**src/rtl/rom_loader_pkg.sv**
```systemverilog
// rom_loader_pkg: state encoding and word geometry shared by the ROM boot loader
package rom_loader_pkg;
  typedef enum logic [2:0] {
    S_LEN  = 3'd0,
    S_DATA = 3'd1,
    S_CSUM = 3'd2,
    S_DONE = 3'd3,
    S_ERR  = 3'd4
  } state_e;
  localparam int BYTES_PER_WORD = 4;
  localparam int WORD_W = 32;
endpackage

```
**src/rtl/rom_loader_byte_packer.sv**
```systemverilog
// byte_packer: assembles little-endian 32-bit words from accepted bytes, one-cycle word_valid
module byte_packer
  import rom_loader_pkg::*;
(
  input  logic              clk,
  input  logic              rst,
  input  logic              clear,
  input  logic              byte_en,
  input  logic [7:0]        byte_data,
  output logic              word_valid,
  output logic [WORD_W-1:0] word
);
  logic [1:0] cnt_q, cnt_d;
  logic [WORD_W-1:0] sh_q, sh_d, word_q, word_d;
  logic valid_q, valid_d;
  logic last;
  // shift each byte in from the top so the first byte lands in bits [7:0]
  always_comb begin
    last = byte_en && cnt_q == 2'(BYTES_PER_WORD - 1);
    sh_d = byte_en ? {byte_data, sh_q[WORD_W-1:8]} : sh_q;
    cnt_d = clear ? 2'd0 : byte_en ? cnt_q + 2'd1 : cnt_q;
    word_d = last ? sh_d : word_q;
    valid_d = last && !clear;
  end
  // packer state registers
  always_ff @(posedge clk) begin
    if (rst) begin
      cnt_q <= '0;
      sh_q <= '0;
      word_q <= '0;
      valid_q <= 1'b0;
    end else begin
      cnt_q <= cnt_d;
      sh_q <= sh_d;
      word_q <= word_d;
      valid_q <= valid_d;
    end
  end
  assign word_valid = valid_q;
  assign word = word_q;
endmodule

```
**src/rtl/rom_loader.sv**
```systemverilog
// rom_loader: byte-stream ROM writer holding the CPU in reset until loaded; LOADER_CSUM_EN adds a trailing checksum
module rom_loader
  import rom_loader_pkg::*;
#(
  parameter int ADDR_W = 12,
  parameter int DEPTH  = 4096
) (
  input  logic              clk,
  input  logic              rst,
  input  logic              byte_valid_in,
  input  logic [7:0]        byte_data_in,
  output logic              byte_ready_out,
  input  logic              start_in,
  output logic              rom_wen_out,
  output logic [ADDR_W-1:0] rom_waddr_out,
  output logic [31:0]       rom_wdata_out,
  output logic              cpu_run_out,
  output logic              err_out,
  output logic [ADDR_W:0]   words_loaded_out
);
`ifdef LOADER_CSUM_EN
  localparam state_e S_TAIL = S_CSUM;
  logic [WORD_W-1:0] sum_q, sum_d;
`else
  localparam state_e S_TAIL = S_DONE;
`endif
  state_e state_q, state_d;
  logic [ADDR_W:0] word_cnt_q, word_cnt_d, len_q, len_d;
  logic [ADDR_W-1:0] waddr_q, waddr_d;
  logic [WORD_W-1:0] wdata_q, wdata_d, word;
  logic word_valid, accept, restart;
  byte_packer u_packer (
    .clk        (clk),
    .rst        (rst),
    .clear      (restart),
    .byte_en    (accept),
    .byte_data  (byte_data_in),
    .word_valid (word_valid),
    .word       (word)
  );
  assign byte_ready_out = !rst && (state_q == S_LEN || state_q == S_DATA || state_q == S_CSUM);
  assign accept = byte_valid_in && byte_ready_out;
  assign restart = start_in && (state_q == S_DONE || state_q == S_ERR);
  assign rom_wen_out = word_valid && state_q == S_DATA;
  assign rom_waddr_out = rom_wen_out ? word_cnt_q[ADDR_W-1:0] : waddr_q;
  assign rom_wdata_out = rom_wen_out ? word : wdata_q;
  assign cpu_run_out = state_q == S_DONE;
  assign err_out = state_q == S_ERR;
  assign words_loaded_out = word_cnt_q;
  // sequencing: length word, data words written as they complete, optional checksum, then done/error
  always_comb begin
    state_d = state_q;
    word_cnt_d = word_cnt_q;
    len_d = len_q;
    waddr_d = waddr_q;
    wdata_d = wdata_q;
`ifdef LOADER_CSUM_EN
    sum_d = sum_q;
`endif
    if (state_q == S_LEN && word_valid) begin
      len_d = word[ADDR_W:0];
      state_d = word == '0 ? S_TAIL : word > WORD_W'(DEPTH) ? S_ERR : S_DATA;
    end
    if (rom_wen_out) begin
      waddr_d = word_cnt_q[ADDR_W-1:0];
      wdata_d = word;
      word_cnt_d = word_cnt_q + (ADDR_W + 1)'(1);
`ifdef LOADER_CSUM_EN
      sum_d = sum_q + word;
`endif
      if (word_cnt_d == len_q) state_d = S_TAIL;
    end
`ifdef LOADER_CSUM_EN
    if (state_q == S_CSUM && word_valid) state_d = word == sum_q ? S_DONE : S_ERR;
`endif
    if (restart) begin
      state_d = S_LEN;
      word_cnt_d = '0;
`ifdef LOADER_CSUM_EN
      sum_d = '0;
`endif
    end
  end
  // loader state registers
  always_ff @(posedge clk) begin
    if (rst) begin
      state_q <= S_LEN;
      word_cnt_q <= '0;
      len_q <= '0;
      waddr_q <= '0;
      wdata_q <= '0;
`ifdef LOADER_CSUM_EN
      sum_q <= '0;
`endif
    end else begin
      state_q <= state_d;
      word_cnt_q <= word_cnt_d;
      len_q <= len_d;
      waddr_q <= waddr_d;
      wdata_q <= wdata_d;
`ifdef LOADER_CSUM_EN
      sum_q <= sum_d;
`endif
    end
  end
endmodule

```
**config.mk**
```make
export PLATFORM = ihp-sg13g2
export DESIGN_NAME = rom_loader
export DESIGN_NICKNAME = d
export VERILOG_FILES = /design/src/rtl/rom_loader_pkg.sv /design/src/rtl/rom_loader_byte_packer.sv /design/src/rtl/rom_loader.sv
export SDC_FILE = /design/constraint.sdc
export NUM_CORES = 1
export LEC_CHECK = 0
export ABC_AREA = 1
export BUFFER_PORTS_ARGS = -buffer_cell sg13g2_buf_2
export CORE_MARGIN = 24
export CORE_UTILIZATION = 45
export CTS_CLUSTER_SIZE = 8
export DETAILED_ROUTE_END_ITERATION = 12
export PLACE_DENSITY_LB_ADDON = 0.08
export SLEW_MARGIN = 20
export SYNTH_ARGS = -nofsm -noshare
export SYNTH_HDL_FRONTEND = slang
export SYNTH_HIERARCHICAL = 1
export SYNTH_SLANG_ARGS = --single-unit
export TNS_END_PERCENT = 100
```
**constraint.sdc**
```tcl
create_clock -name clk -period 1.8 [get_ports clk]
set_clock_uncertainty 0.05 [all_clocks]
set_input_delay 0.09 -clock clk [delete_from_list [all_inputs] [get_ports clk]]
set_output_delay 0.09 -clock clk [all_outputs]
set_load 0.01 [all_outputs]
```
**ihp-sg13g2_excerpts/config.mk**
```make
# Excerpt of ihp-sg13g2/config.mk
# A value set with ?= is a default, which the design's own settings replace.
export DONT_USE_CELLS += \
sg13g2_lgcp_1 \
sg13g2_sighold \
sg13g2_slgcp_1 \
sg13g2_dfrbp_2
export IO_PLACER_V ?= Metal2
export IO_PLACER_H ?= Metal3
export CORE_MARGIN ?= 17.5
export PLACE_DENSITY ?= 0.65
export MIN_ROUTING_LAYER    ?= Metal2
export MAX_ROUTING_LAYER    ?= Metal5
```
**ihp-sg13g2_excerpts/tech.lef**
```lef
# Excerpt of ihp-sg13g2/lef/sg13g2_tech.lef
LAYER Metal2
  TYPE ROUTING ;
  DIRECTION VERTICAL ;
  PITCH 0.48 ;
  WIDTH 0.20 ;
END Metal2
LAYER Metal3
  TYPE ROUTING ;
  DIRECTION HORIZONTAL ;
  PITCH 0.42 ;
  WIDTH 0.20 ;
END Metal3
LAYER Metal4
  TYPE ROUTING ;
  DIRECTION VERTICAL ;
  PITCH 0.48 ;
  WIDTH 0.20 ;
END Metal4
LAYER Metal5
  TYPE ROUTING ;
  DIRECTION HORIZONTAL ;
  PITCH 0.42 ;
  WIDTH 0.20 ;
END Metal5
# Excerpt of ihp-sg13g2/lef/sg13g2_stdcell.lef
SITE CoreSite
  CLASS CORE ;
  SIZE 0.48 BY 3.78 ;
END CoreSite
```
**ihp-sg13g2_excerpts/setRC.tcl**
```tcl
# Excerpt of ihp-sg13g2/setRC.tcl
# kohm/um and pF/um, for estimates until the routed wires are extracted.
set_layer_rc -layer Metal2 -resistance 2.53519E-03 -capacitance 1.69121E-04
set_layer_rc -layer Metal3 -resistance 1.54329E-03 -capacitance 1.82832E-04
set_layer_rc -layer Metal4 -resistance 6.31424E-04 -capacitance 1.66454E-04
set_layer_rc -layer Metal5 -resistance 6.84051E-04 -capacitance 8.57431E-05
set_wire_rc -signal -resistance 2.07259E-03 -capacitance 1.73072E-04
set_wire_rc -clock -resistance 2.48603E-03 -capacitance 1.44812E-04
```
**ihp-sg13g2_excerpts/cells.lib**
```liberty
/* Excerpt of the cell library that the flow read, with its values unchanged. Cells: for some kinds
   of gate, the type with the most total area after synthesis of the first run. It also covers part
   of the worst setup path after synthesis of the first run. Delay tables are given for some arcs of
   that path, cut to the rows and columns near its slews and loads. Everything else is left out. */
/* ihp-sg13g2/lib/sg13g2_stdcell_typ_1p20V_25C.lib */
library (sg13g2_stdcell_typ_1p20V_25C) {
  delay_model : table_lookup;
  capacitive_load_unit (1,pf);
  leakage_power_unit : "1pW";
  time_unit : "1ns";
  voltage_unit : "1V";
  nom_temperature : 25;
  nom_voltage : 1.2;
  operating_conditions (sg13g2_stdcell_typ_1p20V_25C) {
    process : 1;
    temperature : 25;
    voltage : 1.2;
  }
  lu_table_template (TIMING_DELAY_7x7ds1) {
    variable_1 : input_net_transition;
    variable_2 : total_output_net_capacitance;
  }
  cell (sg13g2_a21oi_1) {
    area : 9.072;
    cell_leakage_power : 114.477;
    pin (Y) {
      direction : "output";
      function : "!((A1*A2)+B1)";
      max_capacitance : 0.3;
      timing () {
        related_pin : "A1";
        timing_sense : negative_unate;
        timing_type : combinational;
        cell_rise (TIMING_DELAY_7x7ds1) {
          index_1 ("0.0186, 0.0966");
          index_2 ("0.001, 0.0234");
          values ( \
            "0.0469102, 0.178703", \
            "0.0726478, 0.211162" \
          );
        }
      }
    }
    pin (A1) {
      direction : "input";
      capacitance : 0.00301392;
    }
    pin (A2) {
      direction : "input";
      capacitance : 0.00304949;
    }
    pin (B1) {
      direction : "input";
      capacitance : 0.00287829;
    }
  }
  cell (sg13g2_dfrbpq_1) {
    area : 48.9888;
    cell_leakage_power : 510.516;
    pin (Q) {
      direction : "output";
      function : "IQ";
      max_capacitance : 0.3;
      timing () {
        related_pin : "CLK";
        timing_sense : non_unate;
        timing_type : rising_edge;
        cell_rise (TIMING_DELAY_7x7ds1) {
          index_1 ("0.0186, 0.0966, 0.174");
          index_2 ("0.0234, 0.039, 0.0648");
          values ( \
            "0.221556, 0.264872, 0.336742", \
            "0.259702, 0.303134, 0.374646", \
            "0.28525, 0.328671, 0.400172" \
          );
        }
      }
    }
    pin (CLK) {
      direction : "input";
      capacitance : 0.00276968;
    }
    pin (D) {
      direction : "input";
      capacitance : 0.00141962;
    }
    pin (RESET_B) {
      direction : "input";
      capacitance : 0.00508666;
    }
    ff (IQ,IQN) {
      clear : "RESET_B'";
      clocked_on : "CLK";
      next_state : "D";
    }
  }
  cell (sg13g2_nand2_1) {
    area : 7.2576;
    cell_leakage_power : 81.2456;
    pin (Y) {
      direction : "output";
      function : "!(A*B)";
      max_capacitance : 0.3;
    }
    pin (A) {
      direction : "input";
      capacitance : 0.00288593;
    }
    pin (B) {
      direction : "input";
      capacitance : 0.00297812;
    }
  }
  cell (sg13g2_nand3_1) {
    area : 9.072;
    pin (Y) {
      direction : "output";
      function : "!(A*B*C)";
      max_capacitance : 0.3;
      timing () {
        related_pin : "A";
        timing_sense : negative_unate;
        timing_type : combinational;
        cell_fall (TIMING_DELAY_7x7ds1) {
          index_1 ("0.0186, 0.0966, 0.174, 0.3294");
          index_2 ("0.001, 0.0234");
          values ( \
            "0.0439296, 0.180243", \
            "0.0694206, 0.217081", \
            "0.0856332, 0.252329", \
            "0.108146, 0.311207" \
          );
        }
      }
    }
    pin (A) {
      direction : "input";
      capacitance : 0.00287977;
    }
    pin (B) {
      direction : "input";
      capacitance : 0.00300949;
    }
    pin (C) {
      direction : "input";
      capacitance : 0.00297917;
    }
  }
  cell (sg13g2_nor2b_2) {
    area : 12.7008;
    pin (Y) {
      direction : "output";
      function : "!(A+!B_N)";
      max_capacitance : 0.6;
      timing () {
        related_pin : "B_N";
        timing_sense : positive_unate;
        timing_type : combinational;
        cell_rise (TIMING_DELAY_7x7ds1) {
          index_1 ("0.0186, 0.0966");
          index_2 ("0.001, 0.0468");
          values ( \
            "0.0785573, 0.213982", \
            "0.116584, 0.252127" \
          );
        }
      }
    }
    pin (A) {
      direction : "input";
      capacitance : 0.00567165;
    }
    pin (B_N) {
      direction : "input";
      capacitance : 0.00268047;
    }
  }
}
```
======== After elaboration in Yosys (flattened, before gate mapping) ========
Cells that the tools add are included.
storage, ports and cells
  flip-flop bits (word level) ............. 140
  input bits .............................. 12
  output and inout bits ................... 61
  logic and storage cells ................. 41
operators by class
  add/sub/neg operators ................... 2
  order comparisons ....................... 1
  eq/ne operators ......................... 6
  muxes and demuxes ....................... 8
  reduce and logical (&&, ||, !) cells .... 15
operator list
  kind                                                              number
  2-to-1 mux 32 bit                                                 2
  greater-than comparator 32 x 13 -> 1 bit (second input constant)  1
  zero test 32 bit                                                  1
  2-to-1 mux 3 bit                                                  5
  adder 13 x 1 -> 13 bit (second input constant)                    1
  equality test 13 bit                                              1
  2-to-1 mux 12 bit                                                 1
  logical AND 1 bit                                                 7
  equality test 3 x 2 -> 1 bit (second input constant)              2
  equality test 3 x 1 -> 1 bit (second input constant)              1
  equality test 3 bit (second input constant)                       1
  zero test 3 bit                                                   1
  logical OR 1 bit                                                  3
  adder 2 x 1 -> 2 bit (second input constant)                      1
  equality test 2 bit (second input constant)                       1
  zero test 1 bit                                                   2
  OR reduction 2 bit                                                1

======== Longest topological paths before layout ========
Gate-level depths: netlist of the first run.
  word-level depth ........................ 7
  mapped depth ............................ 17

======== Hierarchy ========
Netlist of the first run, hierarchy kept.
by module, submodules not included
  module       times used  cells each  area each (um^2)  seq. area each (um^2)
  rom_loader   1           494         6829.4            3576.2
  byte_packer  1           280         4866.2            2890.3

======== Worst setup path after synthesis of the first run ========
OpenSTA, ideal clock, no wires.
  path kind ............................... register -> register
  start point ............................. register word_cnt_q[0], in the netlist words_loaded_out[0]
  end point ............................... register state_q[1]
  setup time .............................. 125 ps
  arrival ................................. 1360 ps
  required time ........................... 1625 ps
  setup slack ............................. 265 ps
  cell stages (with the launch flop) ...... 12
  cells stage by stage .................... dfrbpq_1 -> nand3_1 -> nor3_2 -> nand4_1 -> nor3_2 -> nand2_1 -> nand2_2 -> nand2_2 -> nand2_1 -> nor2b_2 -> nand3_1 -> a21oi_1
between the ends
  longest elaborated chain between the ends .. 4
RTL lines
  what                    line              text
  from (decl)             rom_loader.sv:28  logic [ADDR_W:0] word_cnt_q, word_cnt_d, len_q, len_d;
  from (signal assigned)  rom_loader.sv:97  word_cnt_q <= word_cnt_d;
  adder 13 x 1 -> 13 bit  rom_loader.sv:67  word_cnt_d = word_cnt_q + (ADDR_W + 1)'(1);
  equality test 13 bit    rom_loader.sv:71  if (word_cnt_d == len_q) state_d = S_TAIL;
  2-to-1 mux 3 bit        rom_loader.sv:71
  2-to-1 mux 3 bit        rom_loader.sv:64  if (rom_wen_out) begin
  to (signal assigned)    rom_loader.sv:96  state_q <= state_d;
  to (decl)               rom_loader.sv:27  state_e state_q, state_d;
No other way between the ends.
A chain may end at the register's enable or synchronous reset.

======== Worst setup path in the final report of the first run ========
  start point ............................. register word_cnt_q[1], in the netlist words_loaded_out[1]
  end point ............................... register state_q[1]
Same word-level chain as after synthesis.

======== Cells and area after synthesis of the first run, for the excerpt's cell types ========
instances and area
  cell type         number  area (um^2)
  dfrbpq_1          132     6466.5
  nand2_1           141     1023.3
  a21oi_1           99      898.1
  nand3_1           17      154.2
  nor2b_2           2       25.4
  other types (21)  383     3128.0
  all cells         774     11695.6

======== Cell delays on the worst setup path before layout of the first run ========
OpenSTA, ideal clock, no wires.
launch
  path kind ............................... register -> register
  clock arrival at the launching flip-flop .. 0.0000 ns
arcs
  cell type  timing arc  edges         slew at the input (ns)  load capacitance (pF)  arc delay (ns)  arrival at the output (ns)
  dfrbpq_1   CLK -> Q    rise -> rise  0.0000                  0.0356                 0.2464          0.2464
  nand3_1    A -> Y      rise -> fall  0.1521                  0.0168                 0.1952          0.4416
  nor3_2     C -> Y      fall -> rise  0.1742                  0.0088                 0.1227          0.5643
  nand4_1    A -> Y      rise -> fall  0.1126                  0.0140                 0.1965          0.7608
  nor3_2     C -> Y      fall -> rise  0.1931                  0.0116                 0.1407          0.9015
  nand2_1    A -> Y      rise -> fall  0.1316                  0.0112                 0.1148          1.0164
  nand2_2    B -> Y      fall -> rise  0.0920                  0.0087                 0.0613          1.0777
  nand2_2    A -> Y      rise -> fall  0.0447                  0.0028                 0.0391          1.1168
  nand2_1    A -> Y      fall -> rise  0.0265                  0.0027                 0.0300          1.1467
  nor2b_2    B_N -> Y    rise -> rise  0.0320                  0.0029                 0.0908          1.2375
  nand3_1    A -> Y      rise -> fall  0.0360                  0.0030                 0.0623          1.2998
  a21oi_1    A1 -> Y     fall -> rise  0.0530                  0.0014                 0.0607          1.3605
at the end point
  arrival ................................. 1.3605 ns
  required time ........................... 1.6255 ns
  setup slack ............................. 0.2650 ns

==> run summary, run 1 <==
The flow ran to the end, but the final reports show violations. The final reports fail on max-fanout violations. The mean area per synthesized cell is 15.1 um2. The reported max-cap violation count came out at 0. The count of buffers inserted at the top-level ports came out at 72. The count of yosys warnings during synthesis came out at 4.

The global route total overflow is 0. Counting the buffers created by CTS gives 49. The fraction of final layout cells with drive strength greater than 1 is 0.154. The path class of the lowest-slack min-delay path is in -> reg. The worst register-to-register path begins at words_loaded_out[1].

The wire length per cell came out at 21.1 um. The sequential area share after synthesis is 0.553. The critical path endpoint category is a register. The count of state elements after synthesis came out at 132. The area fraction of the dominant cell type after synthesis came out at 0.553. In this run the critical register-to-register path is captured at state_q[1]. The minimum clock period after layout came out at 1660 ps.

The detailed-placement wirelength estimate came out at 17500 um. The via count of the first global-routing pass came out at 5573. The number of max-slew violations in the final report came out at 0. The total core area is 24900 um2. The number of placement rows came out at 41.

In this run the count of I/O pins placed on the die edge is 73. The routed design has 22500 um of wire. The number of DRC markers after the initial detailed-route iteration is 236. Entering global routing, the biggest net connects 17 pins.

After clock tree synthesis, the clock-pin slew on the worst setup and hold paths is 20 ps. The number of max-fanout violations in the final report came out at 1. Synthesis instantiated 26 different standard cells from the library. The initial core utilization came out at 0.469. The first global-routing pass estimated 35600 um of wire. Measured against its own limit, the worst slew margin works out to 0.867. The via count is 5488.

The sum of negative setup slack is 0 ps. The length of the first detailed-routing pass in iterations came out at 4. The largest total area in the synthesized netlist belongs to dfrbpq_1.

In the post-synthesis netlist, the biggest area contributors are dfrbpq_1 (55%), nand2_1 (8.7%), a21oi_1 (7.7%). The relative area change from synthesis to final layout came out at 28.9%. The number of setup violations in the final report came out at 0. For the worst setup path, the data arrival time is 1850 ps. For flop-to-flop paths, the worst setup slack is 140 ps. In the final layout, the multi-input gates occupy 4240 um2. The kind of launch point of the worst setup path is a register. TritonCTS built the clock tree. The deepest level of the CTS H-tree is 5. Hold timing on the final database bottoms out at a slack of 31.4 ps. Dividing the detail-routed via count by the number of cells gives 5.17. Power spread over the standard cell area amounts to 523 nW/um2. Counting the fill cells in the layout gives 1338. The total clock sinks is 132. The number of diodes added for antenna fixing came out at 0. The maximum root-to-sink buffer count came out at 3.

The post-synthesis cell area came out at 11700 um2. Tracing the worst setup path back leads to its startpoint at words_loaded_out[1]. The vertical die dimension came out at 209 um. The number of nets still failing antenna checks after routing is 0. In this run the horizontal extent of the chip is 209 um. STA puts the critical path data required time at 1990 ps. The most used flip-flop cell after synthesis is dfrbpq_1. The net count of the finished layout came out at 1072. The commonest cells after synthesis are nand2_1 (141), dfrbpq_1 (132), nor2_1 (109), a21oi_1 (99), inv_1 (97).

The static leakage came out at 701 nW. The number of antenna violations at the first check in global routing was 0. The total power is 7.89 mW. The maximum net fanout on the critical path is 6. The number of cells traversed by the worst register-to-register path is 11. The achievable clock frequency is 601 MHz. The total number of tap cells came out at 0. The footprint of the flip-flops and latches is 6470 um2.

The later pin in the worst-skew pair is clocked with a latency of 370 ps. The portion of the clock cycle consumed by the worst path in the final layout is 0.924. The die covers 43800 um2. The tree is rooted in a buf_8. Among all cell types in the netlist, the one instantiated most often is nand2_1. The total DRC errors in the routed layout came out at 0. The most critical setup path has its endpoint at state_q[1].

In this run, placement finished with an instance count of 995. The slew at the pin closest to its max-slew limit came out at 334 ps. The cell count after synthesis is 774. The total global-route track usage is 0.0689. The number of hold violations in the final report came out at 0.

Routability-driven placement finished with a final weighted congestion of 0.503. The worst supply voltage drop on vdd is 7.16 mV. The critical path is of the reg -> reg type. The number of non-filler instances in the completed layout came out at 1062.
state kept, by name (all words and copies together) (netlist names):
name / count
u_packer/word: 32
wdata_q: 32
u_packer/sh_q: 24
len_q: 13
words_loaded_out: 13
waddr_q: 12
state_q: 3
u_packer/cnt_q: 2
u_packer/word_valid: 1
what timing repair did:
action,CTS,global route
gates cloned,0,0
gates resized for setup,1,7
endpoints found under the setup margin,3,17
setup buffers,0,6
hold endpoints to repair,16,0
pin swaps,0,4
hold buffers,8,0
placed cells by master, fill, tap and decap left out:
cell type      count
a21o_1             1
a21oi_1           99
a21oi_2            9
and2_1             1
buf_1             58
buf_16            16
buf_2             83
buf_4              1
buf_8             34
dfrbpq_1         131
dfrbpq_2           1
dlygate4sd3_1      8
inv_1            101
inv_2              1
nand2_1          139
nand2_2           14
nand2b_1          14
nand3_1           17
nand4_1           22
nor2_1           108
nor2_2             1
nor2b_1            6
nor2b_2            2
nor3_1            12
nor3_2             2
nor4_1             5
o21ai_1           36
or2_1              1
tiehi            132
xnor2_1            7
metal layers:
layer   routed length (um)  share of wire  global-route usage  vias to the layer above
Metal5                   0              0                   0                        -
Metal4                 454          0.020           0.0000983                        0
Metal3                9660           0.43               0.109                       72
Metal2               12300           0.55               0.173                     2399
Metal1                   -              -                   -                     3017
worst max-delay path, stage by stage (launching register included):
cell and delay, ps:
dfrbpq_1 230, nand3_1 140, nor3_2 140, nand4_1 160, buf_2 130, nor3_2 140
nand3_1 170, nand2_1 90, nand3_1 80, nand2_1 40, nand3_1 90, a21oi_1 70
stage by stage:
step / cell area [um2] / worst slack [ps] / utilization
finish: 15100 / 137 / 0.605
CTS: 15000 / 40.3 / 0.602
detailed placement: 13300 / 97.8 / 0.536
floorplan: 12600 / 265 / -
global placement: 13300 / 193 / 0.536
global route: 15100 / -8.73 / 0.605
cells by family after synthesis:
logic type | Yosys count | share of synthesized area
AND/OR/NAND/NOR | 344 | 0.236
other | 2 | 0.00124
XOR/XNOR | 7 | 0.00869
flip-flops | 132 | 0.553
AO/OA/AOI/OAI | 145 | 0.117
buffers and inverters | 144 | 0.0842
where the power goes:
group / internal, mW / total (mW) / switching (mW)
clock network: 2.64 / 3.72 / 1.08
registers: 4.00 / 4.02 / 0.0103
logic: 0.0470 / 0.155 / 0.108
total: 6.69 / 7.89 / 1.20
worst min path at each step:
stage	start	depth (start not counted)	to
after CTS	rst	3	u_packer/word[3]
after detailed placement	byte_data_in[4]	3	u_packer/sh_q[28]
after floorplan	byte_data_in[0]	2	u_packer/sh_q[24]
final	rst	3	u_packer/word[3]
after global placement	byte_data_in[6]	3	u_packer/sh_q[30]
after global routing	rst	3	u_packer/word[3]
cell type report:
| type | instances | share of cell area |
|---|---|---|
| clock buffers | 49 | 0.0998 |
| clock inverters | 4 | 0.00144 |
| inverters | 98 | 0.0355 |
| multi-input cells | 496 | 0.281 |
| flip-flops and latches | 132 | 0.429 |
| tie cells | 132 | 0.0636 |
| repair buffers | 151 | 0.0891 |
No activity file was read; power rests on OpenSTA's default activity.
==> run 2, diff against run 1 <==
Settings changed: BUFFER_PORTS_ARGS -buffer_cell sg13g2_buf_2 to default, DONT_BUFFER_PORTS from default to 1.
==> run summary, run 2 (synthesis results as in run 1) <==
In this run the most critical hold path is launched from rst. The reported max-cap violation count is 0 (unchanged). The deepest level of the CTS H-tree came out at 5 (unchanged). The checks that failed: negative hold slack, max-fanout violations. The total clock sinks came out at 132 (unchanged).

The number of antenna violations at the first check in global routing was 0 (unchanged). The initial core utilization came out at 0.469 (unchanged). The mean number of vias per cell came out at 5.31 (+2.8%). The library cell used most frequently in the layout, excluding fill and tap cells, is nand2_1.

The total global-route track usage came out at 0.0698 (+0.000847). The pin count of the biggest net entering global routing is 57 (+40). The count of cells along the worst hold path is 3 (unchanged). The clock latency reported for the late side of the worst-skew pair came out at 370 ps (about the same). The worst register-to-register path begins at state_q[1]. The maximum net fanout on the critical path came to 8 (+2). The number of non-filler instances in the completed layout came out at 1030 (-3.0%). The wire length of the first global-routing pass came out at 35800 um (+0.53%). The detailed-placement wirelength estimate was 16600 um (-5.4%). The worst supply voltage drop on vdd came out at 10.3 mV (+44%). The area growth from synthesis to layout is 29.5%. The highest metal layer carrying signal wires in the routed design is Metal4. The length of the first detailed-routing pass in iterations is 4 (unchanged). The minimum clock period after layout came out at 1650 ps (-16.7 ps). STA classifies the critical path startpoint as a register. The worst hold slack across all endpoints is -37.2 ps (-68.6 ps). The critical path's largest stage delay came to 380 ps (+150 ps). The total wirelength of the detailed-routed design came out at 23100 um (+2.9%). The tightest slew margin relative to the limit came out at 0.886 (+0.0195). The number of DRC markers after the initial detailed-route iteration was 235 (-0.42%). The total placed instance area came to 12500 um2 (-6.0%). The clock-pin slew reported for the worst setup and hold paths after clock tree synthesis came out at 20 ps (about the same). The routed wire length on Metal3 came out at 9960 um (+3.1%). The worst hold path terminates at words_loaded_out[1]. The CTS tree is built.

The slowest stage of the critical path is the dlygate4sd3_1 cell. The via count of the first global-routing pass came out at 5474 (-1.8%). The path class of the lowest-slack min-delay path is in -> reg. The achievable clock frequency came out at 607 MHz (+1.0%). The overall die area is 43800 um2 (unchanged). The cell count after placement was 907 (-8.8%). The Metal2 wire length is 12800 um (+4.0%). STA classifies the critical path endpoint as a register. The number of setup violations in the final report is 0 (unchanged).

The vertical die dimension came out at 209 um (unchanged). The number of cells traversed by the worst register-to-register path came out at 10 (-1). The top cell types in the final layout, fill and taps aside, are nand2_1 (140), dfrbpq_1 (132), tiehi (132). Setup repair after global routing left no endpoint under its margin. The number of max-fanout violations in the final report came to 1 (unchanged). The total power density per cell area is 520 nW/um2 (-0.67%). The total DRC errors in the routed layout is 0 (unchanged). The root buffer cell chosen for the clock tree is buf_8. The number of buffers inserted during clock tree synthesis is 49 (unchanged). The critical path goes through nor2_1 -> nand2_2 -> buf_4 -> buf_1 -> buf_2 -> buf_2 -> nor2_1 -> a21oi_1 -> nor2_1 -> dlygate4sd3_1.

The Metal4 routed wirelength is 308 um (-32%). The worst setup slack for register-to-register paths is 150 ps (+20 ps). The count of buffers inserted at the top-level ports is 0 (-100%). The run finished, with violations left. The design area is 15100 um2 (+0.47%). The wire length per cell was 22.4 um (+6.1%). The number of diodes added for antenna fixing came out at 0 (unchanged).

The fraction of final layout cells with drive strength greater than 1 is 0.0854 (-0.0690). The horizontal extent of the die is 209 um (unchanged). The number of max-slew violations in the final report is 0 (unchanged). The via count came out at 5472 (-0.29%). The data arrival at the endpoint of the critical path came out at 1840 ps (about the same). The maximum root-to-sink buffer count came out at 3 (unchanged). The net count of the finished layout is 1040 (-3.0%). The required time at the worst-slack endpoint is 2000 ps (about the same). The portion of the clock cycle consumed by the worst path in the final layout came out at 0.915 (-0.00926). The number of nets still failing antenna checks after routing was 0 (unchanged). The number of hold violations in the final report is 6 (+6). The number of placement rows came out at 41 (unchanged).

The placer congestion estimate is 0.501 (-0.52%). The global route total overflow came out at 0 (unchanged). The worst register-to-register path ends at wdata_q[28]. The total number of tap cells is 0 (unchanged). In this design, the critical path's most frequently occurring cell is nor2_1. The slew at the pin closest to its max-slew limit is 285 ps (-48.9 ps). The number of top-level design ports came out at 73 (unchanged).

The static leakage is 696 nW (-0.70%). The total core area came to 24900 um2 (unchanged). The critical path class is reg -> reg.
-- run 2: changes by cell type in the layout (fill, tap and decap cells not counted), sizes merged --
cell	previous run	this run
dlygate4sd3	8	58
buf	192	110
-- run 2: cell type report --
type                    instances  area [um2]
tie cells                     132         958
flip-flops and latches        132        6470
repair buffers                119        1410
inverters                      98         537
multi-input cells             496        4240
clock inverters                 4        21.8
fillers                      1353        9780
clock buffers                  49        1500
-- run 2: stage by stage --
step	setup slack (ps)	hold slack [ps]	util	TNS [ps]	total power [mW]
after global routing	17.3	41.2	0.608	0	8.09
after global placement	41.5	147	0.503	0	4.14
after floorplan	265	168	-	0	4.15
final	153	-37.2	0.608	0	7.87
after CTS	6.75	5.40	0.603	0	7.90
after detailed placement	-11.7	158	0.503	-23.2	4.14
-- run 2: worst max-delay path, delay by kind of cell (launching register included) --
family          cells  cell delay (ps)
flops               1              220
compound gates      1              120
simple gates        4              230
buf+inv             5              890
-- run 2: how the worst max path moves through the flow --
stage | start | to | depth (start not counted)
finish | state_q[1] | wdata_q[28] | 10
global route | rst | u_packer/word[31] | 10
CTS | u_packer/word_valid | rom_wdata_out[24] | 9
detailed placement | rst | u_packer/word[31] | 9
global placement | rst | u_packer/word[25] | 7
floorplan | words_loaded_out[0] | state_q[1] | 11
-- run 2: what timing repair did --
action,4_1_cts,5_1_grt
pin swaps,0,2
gates resized for setup,1,12
endpoints found under the hold margin,105,0
endpoints found under the setup margin,11,75
setup buffers,0,3
hold buffers,58,0
-- run 2: where the power goes --
part	switching (mW)	internal, mW
Clock	1.08	2.64
Combinational	0.0977	0.0416
Sequential	0.0111	4.00
-- run 2: metal layers --
metal	global-route usage	up-vias
Metal1	-	2957
Metal2	0.179	2443
Metal3	0.108	72
Metal4	0.0000983	0
Metal5	0	-
